==> src/rtl/de_write_combiner.sv <==
// Write combiner between the draw engine and the frame store: merges byte writes to one
// 32-bit word into a buffered word and issues it as a single masked memory write.
module de_write_combiner #(
   parameter int FLUSH_IDLE = 8
) (
   input  logic        clk,
   input  logic        rst,
   input  logic        de_req,
   output logic        de_ack,
   input  logic [17:0] de_addr,
   input  logic [3:0]  de_nbyte,
   input  logic        de_rnw,
   input  logic [31:0] de_w_data,
   output logic [31:0] de_r_data,
   output logic        mem_req,
   input  logic        mem_ack,
   output logic [17:0] mem_addr,
   output logic [3:0]  mem_nbyte,
   output logic        mem_rnw,
   output logic [31:0] mem_w_data,
   input  logic [31:0] mem_r_data,
   output logic        pending
);

   localparam logic [7:0] IDLE_LAST = 8'(FLUSH_IDLE - 1);

   typedef enum logic [1:0] {
      S_IDLE,
      S_ACK,
      S_FLUSH,
      S_READ
   } state_t;

   state_t      r_state;
   logic        r_de_ack;
   logic [31:0] r_de_r_data;
   logic        r_mem_req;
   logic [17:0] r_mem_addr;
   logic [3:0]  r_mem_nbyte;
   logic        r_mem_rnw;
   logic [31:0] r_mem_w_data;

   logic [17:0] r_buf_addr;
   logic [31:0] r_buf_data;
   logic [3:0]  r_buf_en;
   logic        r_buf_valid;
   logic [7:0]  r_idle_cnt;

   logic        w_de_wr;
   logic        w_de_rd;
   logic        w_addr_hit;
   logic [3:0]  w_lane_wr;
   logic [31:0] w_merge_data;

   assign w_de_wr    = de_req & ~de_rnw;
   assign w_de_rd    = de_req & de_rnw;
   assign w_addr_hit = (de_addr == r_buf_addr);
   assign w_lane_wr  = ~de_nbyte;

   // Lanes not enabled by the current write keep their buffered byte.
   genvar gi;
   generate
      for (gi = 0; gi < 4; gi++) begin : g_lane
         assign w_merge_data[8*gi +: 8] = w_lane_wr[gi] ? de_w_data[8*gi +: 8]
                                                        : r_buf_data[8*gi +: 8];
      end
   endgenerate

   always_ff @(posedge clk) begin
      if (rst) begin
         r_state      <= S_IDLE;
         r_de_ack     <= 1'b0;
         r_de_r_data  <= 32'd0;
         r_mem_req    <= 1'b0;
         r_mem_rnw    <= 1'b0;
         r_mem_addr   <= 18'd0;
         r_mem_nbyte  <= 4'b1111;
         r_mem_w_data <= 32'd0;
         r_buf_valid  <= 1'b0;
         r_buf_en     <= 4'b0000;
         r_idle_cnt   <= 8'd0;
      end else begin
         case (r_state)
            S_IDLE: begin
               if (w_de_wr && (!r_buf_valid || w_addr_hit)) begin
                  r_buf_data  <= w_merge_data;
                  r_buf_en    <= r_buf_en | w_lane_wr;
                  r_buf_addr  <= de_addr;
                  r_buf_valid <= r_buf_valid | (de_nbyte != 4'b1111);
                  r_de_ack    <= 1'b1;
                  r_idle_cnt  <= 8'd0;
                  r_state     <= S_ACK;
               end else if (w_de_wr || (w_de_rd && r_buf_valid)) begin
                  // Buffered word must reach memory before the new request is served.
                  r_mem_req    <= 1'b1;
                  r_mem_rnw    <= 1'b0;
                  r_mem_addr   <= r_buf_addr;
                  r_mem_nbyte  <= ~r_buf_en;
                  r_mem_w_data <= r_buf_data;
                  r_state      <= S_FLUSH;
               end else if (w_de_rd) begin
                  r_mem_req   <= 1'b1;
                  r_mem_rnw   <= 1'b1;
                  r_mem_addr  <= de_addr;
                  r_mem_nbyte <= 4'b0000;
                  r_state     <= S_READ;
               end else if (r_buf_valid) begin
                  r_idle_cnt <= r_idle_cnt + 8'd1;
                  if (r_idle_cnt == IDLE_LAST) begin
                     r_mem_req    <= 1'b1;
                     r_mem_rnw    <= 1'b0;
                     r_mem_addr   <= r_buf_addr;
                     r_mem_nbyte  <= ~r_buf_en;
                     r_mem_w_data <= r_buf_data;
                     r_state      <= S_FLUSH;
                  end
               end else begin
                  r_idle_cnt <= 8'd0;
               end
            end

            S_ACK: begin
               // Requests are ignored here: the engine moves to its next transfer on this edge.
               r_de_ack <= 1'b0;
               if (r_buf_en == 4'b1111) begin
                  r_mem_req    <= 1'b1;
                  r_mem_rnw    <= 1'b0;
                  r_mem_addr   <= r_buf_addr;
                  r_mem_nbyte  <= ~r_buf_en;
                  r_mem_w_data <= r_buf_data;
                  r_state      <= S_FLUSH;
               end else begin
                  r_state <= S_IDLE;
               end
            end

            S_FLUSH: begin
               if (mem_ack) begin
                  r_mem_req   <= 1'b0;
                  r_buf_valid <= 1'b0;
                  r_buf_en    <= 4'b0000;
                  r_idle_cnt  <= 8'd0;
                  r_state     <= S_IDLE;
               end
            end

            S_READ: begin
               if (mem_ack) begin
                  r_mem_req   <= 1'b0;
                  r_de_r_data <= mem_r_data;
                  r_de_ack    <= 1'b1;
                  r_state     <= S_ACK;
               end
            end

            default: r_state <= S_IDLE;
         endcase
      end
   end

   assign de_ack     = r_de_ack;
   assign de_r_data  = r_de_r_data;
   assign mem_req    = r_mem_req;
   assign mem_addr   = r_mem_addr;
   assign mem_nbyte  = r_mem_nbyte;
   assign mem_rnw    = r_mem_rnw;
   assign mem_w_data = r_mem_w_data;
   assign pending    = r_buf_valid | (r_state != S_IDLE);

endmodule

==> config.mk <==
export PLATFORM = ihp-sg13g2
export DESIGN_NAME = de_write_combiner
export DESIGN_NICKNAME = d
export VERILOG_FILES = /design/src/rtl/de_write_combiner.sv
export SDC_FILE = /design/constraint.sdc
export NUM_CORES = 1
export LEC_CHECK = 0
export CAP_MARGIN = 0
export CORE_ASPECT_RATIO = 0.8
export CORE_UTILIZATION = 50
export CTS_BUF_LIST = sg13g2_buf_4
export CTS_CLUSTER_DIAMETER = 80
export CTS_CLUSTER_SIZE = 6
export DETAILED_ROUTE_END_ITERATION = 7
export DONT_BUFFER_PORTS = 1
export PLACE_DENSITY = 0.68
export SLEW_MARGIN = 30
export SYNTH_ARGS = -nofsm -noshare
export SYNTH_HDL_FRONTEND = slang
export SYNTH_SLANG_ARGS = --single-unit
==> constraint.sdc <==
create_clock -name clk -period 1.5 [get_ports clk]
set_input_delay 0.225 -clock clk [delete_from_list [all_inputs] [get_ports clk]]
set_output_delay 0.225 -clock clk [all_outputs]
set_load 0.05 [all_outputs]
* After elaboration in Yosys (flattened, before gate mapping)
Index checks and enable logic that the tools add are counted.
Storage, ports and cells: register bits 154, bits of input ports 91, output and inout port bits 90
Operators by class: add/sub/neg operators 1, equality and inequality tests 22, multiplexer cells 59, bitwise operators 9, reduce and logical (&&, ||, !) cells 24
Operators with widths (number):
- two-way mux 32 bit | 6
- two-way mux 18 bit | 6
- one-hot mux 32 bit (2 select lines) | 1
- two-way mux 8 bit | 5
- one-hot mux 18 bit (2 select lines) | 1
- two-way mux 4 bit | 8
- AND reduction 4 bit | 6
- equality test 18 bit | 1
- two-way mux 1 bit | 16
- two-way mux 2 bit | 8
- one-hot mux 4 bit (2 select lines) | 2
- one-hot mux 8 bit (2 select lines) | 1
- != test 3 bit, second input constant | 5
- != test 4 bit, second input constant | 3
- != test 2 bit, second input constant | 5
- != test 5 bit, second input constant | 2
- AND reduction 5 bit | 2
- AND reduction 3 bit | 3
- adder 8 x 1 -> 8 bit, second input constant | 1
- equality test 8 x 3 -> 1 bit, second input constant | 1
- NOT 4 bit | 2
- one-hot mux 2 bit (4 select lines) | 1
- one-hot mux 1 bit (3 select lines) | 2
- AND reduction 6 bit | 1
- 17 further kinds | 26

* Depth between registers and ports, before layout
Gate-level depths: netlist (run 1).
word-level depth 7, depth in mapped cells 9, mapped depth without buffers 6

* Worst setup path after synthesis (run 1)
OpenSTA, ideal clock, no wires.
kind input to register, start input port de_addr[11], end register r_buf_data[24], data arrival time 1.223 ns, setup slack 0.155 ns, cell stages on the path 8, buffers on the path 2, path through xnor2_1 > nand4_1 > nor4_2 > a22oi_1 > buf_8 > nor2_2 > buf_8 > mux2_1
On the way: word-level cells in the longest chain between the ends 4
RTL lines:
- from (decl) | RTL line 10 | input logic [17:0] de_addr,
- equality test 18 bit | RTL line 57 | assign w_addr_hit = (de_addr == r_buf_addr);
- logical OR 1 bit | RTL line 85 | if (w_de_wr && (!r_buf_valid || w_addr_hit)) begin
- logical AND 1 bit | RTL line 85
- AND reduction 4 bit (no line)
- to (signal assigned) | RTL line 86 | r_buf_data <= w_merge_data;
- to (decl) | RTL line 44 | logic [31:0] r_buf_data;
No other way between the ends. A chain may end at the register's enable or synchronous reset.

* Worst setup path in the final report (run 1)
start register r_idle_cnt[6], end register r_mem_w_data[23] (netlist: mem_w_data[23])
On the way: word-level cells in the longest chain between the ends 3
RTL lines:
- from (decl) | RTL line 47 | logic [7:0] r_idle_cnt;
- from (signal assigned) | RTL line 108 | r_idle_cnt <= r_idle_cnt + 8'd1;
- equality test 8 x 3 -> 1 bit | RTL line 109 | if (r_idle_cnt == IDLE_LAST) begin
- != test 3 bit (no line)
- AND reduction 6 bit (no line)
- to (signal assigned) | RTL line 99 | r_mem_w_data <= r_buf_data;
- to (signal assigned) | RTL line 114 | r_mem_w_data <= r_buf_data;
- to (signal assigned) | RTL line 130 | r_mem_w_data <= r_buf_data;
- to (decl) | RTL line 41 | logic [31:0] r_mem_w_data;
No other way between the ends.

==> impl.org, run 1 <==
** Die
- In this run the count of I/O pins placed on the die edge is 181.
- Die Area :: 38,300 µm²
- Well Taps :: 0
- Floorplan core area :: 25,000 µm²
- The initial utilization of the core area, before any placement, comes to 0.515.
- In this run the core area contains 37 standard-cell rows.
- The die is 214 µm wide.
- Vert. Die Dim :: 179 µm

** Drt
- The routed layout has 5,537 vias.
- The detailed router put a total of 15,400 µm of wire on Metal2.
- Dividing the detail-routed wire length by the instance count gives 28.1 µm.
- Drt initial violations :: 228
- Antenna-violating nets left :: 0
- The first detailed-routing pass took 4 iterations.
- After detailed routing, the Metal3 layer carries 12,300 µm of wire.
- The final layout contains routed wiring with a total length of 28,200 µm.
- Using the TritonRoute via totals, the vias-per-cell ratio works out to 5.52.
- Metal4 wire length :: 556 µm
- In the routed design, unresolved DRC markers number 0.

** Global routing
- Global Route Usage Sum :: 0.0929
- The initial antenna violation count came to 0.
- The total overflow left after global routing is 0.
- The first global-routing pass estimated 40,700 µm of wire.
- Entering global routing, the biggest net connects 106 pins.
- The number of global-route vias before repair is 5,691.

** CTS
- Clock Tree Root :: buf_4
- # H-tree levels :: 5
- TritonCTS built the clock tree.
- Number of buffers between clock root and the deepest sink :: 3
- For this design, the sink count on the clock tree is 154.
- The later pin in the worst-skew pair is clocked with a latency of 0.39 ns.
- Number of buffers created by CTS :: 49
- Clock-pin slew on the worst setup and hold paths :: 0.04 ns

** STA
- Min cycle time layout :: 1.49 ns
- The max-fanout violation count came to 2.
- Setup repair after global routing could not meet its margin everywhere.
- Hold violation total from the final report :: 0
- Number of pins exceeding their max-slew limit in the final report :: 0
- Max Clock Skew :: 0.0130 ns
- Actual slew at the worst max-slew pin :: 0.353 ns
- F_max :: 0.671 GHz
- Worst slew margin relative to its limit :: 0.859
- Post-route clock period utilization :: 0.993
- Final count of negative-setup-slack endpoints :: 0

** Placed design
- Input and output buffers added on the ports amount to 0.
- At the end of routability-driven placement, the weighted congestion stood at 0.513.
- Once placement completed, the tool counted placed cells totaling 832.
- Estimated wirelength of the detail-placed design :: 19,200 µm

** Power and ir drop
- The share of total power dissipated in sequential elements is 0.661.
- Summed over all cells, the static leakage comes to 631 nW.
- The internal portion of the total power is 8.31 mW.
- Switching share of power :: 0.202
- NetSw :: 2.10 mW
- Combinational fraction of design power :: 0.121
- Largest vdd supply drop :: 9040 µV
- The share of total power dissipated in the clock network is 0.218.
- PD cells :: 609 nW/µm²

** Job
- The tool flagged a number of max-cap violations equal to 0.

** Critical path
- For the worst setup path, the data arrival time is 1.76 ns.
- The worst setup path is launched from a flop.
- CP max FO :: 8
- The critical path is of the flop to flop type.
- STA classifies the critical path endpoint as a flop.
- WP data required :: 1.77 ns

** Synth
- Yosys warning total :: 1
- The synthesized netlist contains 31 unique library cells.
- For this run, the leading register cell type out of synthesis is dfrbpq_1.
- In the synthesized netlist, the number of instances is 665.
- For this run, the register share of the synthesized area comes to 0.585.
- The synthesized design contains 154 register bits.
- Avg Inst Size Synth :: 19.4 µm²
- The synthesized netlist occupies a cell area of 12,900 µm².

** Final layout
- Number of nets at the end of the flow :: 1,090
- Count of antenna diodes in the layout :: 0
- From synthesis to final layout, the design area changed by 32.8%.
- Once layout is complete, the utilization of the core stands at 0.683.
- Share of layout cells above drive strength 1 :: 0.162
- Cell Count, Final, Fillers Out :: 1,003

** Run status
- Status :: finished, violations left
- Violated checks :: fanout limit

** Min path
- Kind of path behind the tightest hold check :: input pin to flop
-- final cells by class --
cell class,instances,area (µm²)
multi-input combinational,459,5000
tie,154,1120
inverter,6,32.7
timing repair buffer,175,2640
clock buffer,49,711
fill,1078,7930
sequential,154,7580
clock inverter,6,32.7
-- sequential cells by signal (all words and copies together), names as in the netlist, 2 cells and up --
| register | cells |
|---|---|
| r_state | 2 |
| r_buf_data | 32 |
| mem_w_data | 32 |
| r_buf_en | 4 |
| r_idle_cnt | 8 |
| de_r_data | 32 |
| mem_addr | 18 |
| mem_nbyte | 4 |
| r_buf_addr | 18 |
-- cells in the mapped netlist (2+ instances only) --
| master | count | share of area |
|---|---|---|
| buf_2 | 3 | 0.0021 |
| o21ai_1 | 9 | 0.0063 |
| nand3b_1 | 4 | 0.0039 |
| nor4_2 | 2 | 0.0034 |
| nor2_2 | 2 | 0.0017 |
| nand2b_1 | 35 | 0.025 |
| a22oi_1 | 9 | 0.0076 |
| and4_1 | 2 | 0.0023 |
| nor3_1 | 22 | 0.015 |
| or2_1 | 6 | 0.0042 |
| buf_4 | 13 | 0.015 |
| and2_1 | 9 | 0.0063 |
| nand3_1 | 4 | 0.0028 |
| a21o_1 | 8 | 0.0079 |
| nand4_1 | 7 | 0.0059 |
| nor4_1 | 3 | 0.0025 |
| nor2_1 | 29 | 0.016 |
| nand2_1 | 105 | 0.059 |
| a21oi_1 | 81 | 0.057 |
| xnor2_1 | 18 | 0.020 |
| buf_1 | 24 | 0.014 |
| nor2b_1 | 29 | 0.020 |
| dfrbpq_1 | 154 | 0.59 |
| mux2_1 | 69 | 0.097 |
| a221oi_1 | 2 | 0.0023 |
| inv_1 | 6 | 0.0025 |
| buf_8 | 5 | 0.0092 |
| and3_1 | 2 | 0.0020 |
-- cell usage in the layout (no fill, tap or decap), drive strengths merged, types with 2 or more instances in the layout --
master       instances
nand4                7
o21ai                9
nor2                31
dfrbpq             154
and4                 2
mux2                69
or2                  6
dlygate4sd3         99
nor4                 5
xnor2               18
nand2              105
tiehi              154
a21oi               81
nor2b               29
and3                 2
a21o                 8
nand2b              35
nand3b               4
nand3                4
a22oi                9
nor3                23
and2                 9
inv                 12
buf                125
a221oi               2
-- cells by family after synthesis --
| group | Yosys count | synth area share |
|---|---|---|
| compound gates | 109 | 0.0811 |
| xor+xnor | 18 | 0.0203 |
| other cells | 1 | 0.000563 |
| buf+inv | 51 | 0.0420 |
| flops | 154 | 0.585 |
| simple gates | 263 | 0.173 |
| mux | 69 | 0.0972 |
-- final timing paths --
kind	start	endpoint	slack, ns	cells past startpoint
max	r_idle_cnt[6]	mem_w_data[23]	0.01	9
min	de_nbyte[2]	r_buf_en[2]	0.05	3
max reg2reg	r_idle_cnt[6]	mem_w_data[23]	0.01	9
min reg2reg	r_buf_data[0]	mem_w_data[0]	0.30	2
-- critical path, stage by stage, from the launching register on --
cell	delay, ns
dfrbpq_2	0.19
or4_1	0.21
nor4_2	0.17
o21ai_1	0.12
a221oi_1	0.19
buf_2	0.14
buf_8	0.10
buf_8	0.08
nand2b_1	0.08
a21oi_2	0.07
-- layer usage --
| layer | GRT usage | vias to the layer above | share of wire |
|---|---|---|---|
| Metal1 | - | 2893 | - |
| Metal2 | 0.232 | 2543 | 0.55 |
| Metal3 | 0.149 | 101 | 0.43 |
| Metal4 | 0 | 0 | 0.020 |
| Metal5 | 0 | - | 0 |
-- per-stage QoR --
stage               setup TNS [ns]  area, µm²  worst slack [ns]  hold WS (ns)  power, mW
floorplan                        0      14000             0.155         0.272       7.59
global placement            -0.237      14000           -0.0126         0.280       7.77
detailed placement          -0.777      14000           -0.0587         0.280       7.83
CTS                        -0.0320      16400           -0.0107       -0.0859       10.2
global route                 -2.68      17100           -0.0805        0.0176       10.8
finish                           0      17100            0.0100        0.0530       10.4
-- power by group through the flow --
stage | sequential (mW) | clock [mW] | combinational (mW)
floorplan | 6.80 | 0 | 0.792
global placement | 6.90 | 0 | 0.870
detailed placement | 6.93 | 0 | 0.904
CTS | 6.87 | 2.27 | 1.10
global route | 6.94 | 2.47 | 1.37
finish | 6.89 | 2.27 | 1.26
-- what timing repair did --
item | in CTS | in global routing
hold buffers | 88 | 12
resized for setup | 26 | 82
setup endpoints to repair | 53 | 111
pin swaps | 8 | 37
gates cloned | 0 | 0
setup buffers | 2 | 14
endpoints found under the hold margin | 148 | 91
Note: power is estimated with default switching activity, not from simulation.
==> inputs of run 2 (changes only) <==
--- a/config.mk
+++ b/config.mk
@@ -6,7 +6,6 @@
 export NUM_CORES = 1
 export LEC_CHECK = 0
 export CAP_MARGIN = 0
-export CORE_ASPECT_RATIO = 0.8
 export CORE_UTILIZATION = 50
 export CTS_BUF_LIST = sg13g2_buf_4
 export CTS_CLUSTER_DIAMETER = 80
==> run 2 against run 1 <==
  * The run ends with hold timing, fanout limit unresolved
  * Worst hold slack lost 0.15 ns
  * Maximum frequency is 2.3% higher
  * Non-clock buffer count decreased by 1
  * Sequential share of layout area is 0.074 points higher
  * Total power decreased by 0.88%
  * Setup slack better by 0.034 ns
  * Critical path type unchanged
  * Largest power group unchanged
==> impl.org, run 2 (synthesized netlist as in run 1, its figures left out) <==
** Final layout
- The combined flip-flop and latch cell area is 7560 µm² (-0.31%).
- Count of antenna diodes in the layout :: 0 (unchanged)
- Number of nets at the end of the flow :: 1,089 (-0.092%)
- Post-synthesis to final-layout area growth :: 32.1%
- The library cells used most frequently in the layout, excluding fill and tap cells, are 154 x tiehi, 148 x dfrbpq_1, 95 x nand2_1.
- Area of combinational cells with multiple inputs :: 4960 µm² (-0.62%)
- Leaving out fill and tap cells, the most frequent cell in the layout is tiehi.
- Summed area of non-filler cells in the final layout :: 17,000 µm² (-0.48%)
- The layout filler cell count came to 1,153 (+7.0%).
- The share of post-route cells with drive strength above 1 is 0.135 (-0.0268).

** Power and ir drop
- PD cells :: 607 nW/µm² (-0.41%)
- The total power of the final layout came to 10.3 mW (-0.88%).
- The static leakage was 647 nW (+2.6%).
- Largest vdd supply drop :: 7980 µV (-12%)

** Die
- The horizontal die dimension was 196 µm (-8.8%).
- Top-level I/O count :: 181 (unchanged)
- Die Area :: 38,200 µm² (-0.18%)
- The total number of placement rows is 42 (+14%).
- The area inside the core boundary came to 25,400 µm² (+1.3%).
- The starting utilization of the core area came to 0.508 (-0.00681).
- Vert. Die Dim :: 196 µm (+9.5%)
- The number of tap cells added at floorplan is 0 (unchanged).

** Critical path
- CP max FO :: 7 (-1)
- Crit path arrival time :: 1.72 ns (-0.04 ns)
- The peak per-stage delay on the critical path was 0.22 ns (about the same).
- The required arrival time at the worst endpoint was 1.76 ns (about the same).
- Cell count of the worst reg-to-reg path :: 9 (unchanged)
- In this design, the largest share of critical-path delay is due to simple AND/OR/NAND/NOR gates.
- WS Path Type :: flop to flop
- The worst setup path is launched from a flop.
- Critical Path Sink Type :: flop
- Logic depth of the worst setup path including buffers :: 9 (unchanged)
- Counting stages on the worst path, the most repeated cell is buf_8.
- Standard cell with the maximum stage delay on the critical path :: or4_1
- The setup slack of the most critical reg-to-reg path is 0.04 ns (+0.03 ns).
- The signal on the critical path passes through or4_1, nor4_2, o21ai_1, a221oi_1, buf_2, buf_8, buf_8, nand2b_1, a21oi_2.
- The count of buffer and inverter cells on the critical path is 3 (unchanged).

** Job
- Count of maximum capacitance violations :: 0 (unchanged)

** STA
- The number of max-slew violations in the final report came to 0 (unchanged).
- Setup repair after global routing could not meet its margin everywhere.
- Hold_ws :: -0.0997 ns (-0.153 ns)
- F_max :: 0.687 GHz (+2.3%)
- The transition time at the pin with the least slew margin was 0.334 ns (-0.0193 ns).
- The count of final setup violators came to 0 (unchanged).
- The max-fanout violation count is 1 (-1).
- Setup slack after layout :: 0.0439 ns (+0.0339 ns)
- Worst slew margin relative to its limit :: 0.867 (+0.00770)
- Max Clock Skew :: 0.0131 ns (+0.000160 ns)
- Hold violation total from the final report :: 88 (+88)
- Min cycle time layout :: 1.46 ns (-0.0339 ns)
- Post-route clock period utilization :: 0.971 (-0.0226)

** Global routing
- The initial antenna violation count is 0 (unchanged).
- Grt peak-use layer :: Metal2
- The routing usage on Metal3 came to 0.147 (-0.00207).
- Global routing Metal2 resource utilization :: 0.220 (-0.0113)
- The maximum number of pins on one net before global-route repair came to 106 (unchanged).
- The combined global-route utilization of all metal layers is 0.0898 (-0.00316).
- The leftover overflow at the end of global routing came to 0 (unchanged).
- The number of global-route vias before repair came to 5,841 (+2.6%).
- The global routing Metal4 resource utilization came to 0 (unchanged).
- The global-route wire length before repair was 40,300 µm (-1.1%).

** CTS
- Num Clock Sinks :: 154 (unchanged)
- # H-tree levels :: 5 (unchanged)
- The tree is rooted in a buf_4.
- The TritonCTS buffer count is 49 (unchanged).
- The number of buffers on the longest clock path is 3 (unchanged).
- Clock-pin slew on the worst setup and hold paths :: 0.04 ns (about the same)
- CTS tree :: built
- The insertion delay to the later sink of the worst-skew pair is 0.39 ns (about the same).

** Drt
- Routed via count :: 5,535 (-0.036%)
- The total wirelength of the detailed-routed design was 26,800 µm (-4.8%).
- Drt first pass iters :: 5 (+1)
- Drt initial violations :: 237 (+3.9%)
- Vias per cell :: 5.52 (about the same)
- Post-route DRC :: 0 (unchanged)
- The wire length per cell came to 26.8 µm (-4.7%).
- The remaining antenna violation count came to 0 (unchanged).

** Placed design
- Post-Place Cell Area :: 14,100 µm² (+0.23%)
- Final GP Congestion :: 0.574 (+12%)
- Buffers added on ports :: 0 (unchanged)
- Worst Setup Slack post-DPL :: -0.0526 ns (+0.00609 ns)
- The detailed placement HPWL came to 18,700 µm (-2.2%).

** Run status
- The run finished, with violations left.
- Violated checks :: hold timing, fanout limit

** Min path
- In this run the worst hold path is classified as input pin to flop.
- Worst hold path stage count :: 1 (-2)
==> run 2: changes by cell type in the layout (fill, tap and decap cells not counted), sizes merged <==
cell	delta
dlygate4sd3	-6
buf	+5
==> run 2: routing by layer <==
metal   wire length (µm)  vias to the layer above
Metal5                 8                        -
Metal3             12000                       88
Metal4               536                        3
Metal2             14300                     2560
Metal1                 -                     2884
==> run 2: worst paths after layout <==
| path | startpoint | end |
|---|---|---|
| setup / recovery | r_idle_cnt[6] | mem_w_data[22] |
| hold / removal | rst | mem_w_data[18] |
| setup reg to reg | r_idle_cnt[6] | mem_w_data[22] |
| hold reg to reg | r_buf_data[8] | mem_w_data[8] |
==> run 2: repair_timing <==
item | in CTS | in global routing
endpoints found under the setup margin | 66 | 86
pin swaps | 5 | 42
endpoints found under the hold margin | 149 | 87
gates resized for setup | 3 | 84
setup buffers | 4 | 17
hold buffers | 81 | 12
==> run 2: area by class of cell <==
| type | count | share of cell area |
|---|---|---|
| Timing Repair Buffer | 174 | 0.153 |
| Tie cell | 154 | 0.0657 |
| Clock inverter | 6 | 0.00192 |
| Inverter | 6 | 0.00192 |
| Sequential cell | 154 | 0.444 |
| Clock buffer | 49 | 0.0418 |
| Multi-Input combinational cell | 459 | 0.292 |
==> run 2: metrics by stage <==
stage	setup TNS, ns	utilization	instances
2_1_floorplan	0	-	818
3_5_place_dp	-0.849	0.555	833
4_1_cts	0	0.638	973
6_report	0	0.671	1002
3_3_place_gp	-0.859	0.555	833
5_1_grt	-1.69	0.671	1002
==> run 2: worst register-to-register path, stage by stage (launching register included) <==
cell	delay, ns
dfrbpq_1	0.19
or4_1	0.22
nor4_2	0.17
o21ai_1	0.12
a221oi_1	0.17
buf_2	0.14
buf_8	0.11
buf_8	0.09
nand2b_1	0.08
a21oi_2	0.07
==> run 2: power by group <==
group | internal (mW) | switching [mW] | total (mW)
clock network | 1.20 | 1.02 | 2.22
logic | 0.774 | 0.467 | 1.24
registers | 6.33 | 0.534 | 6.86
total | 8.30 | 2.02 | 10.3
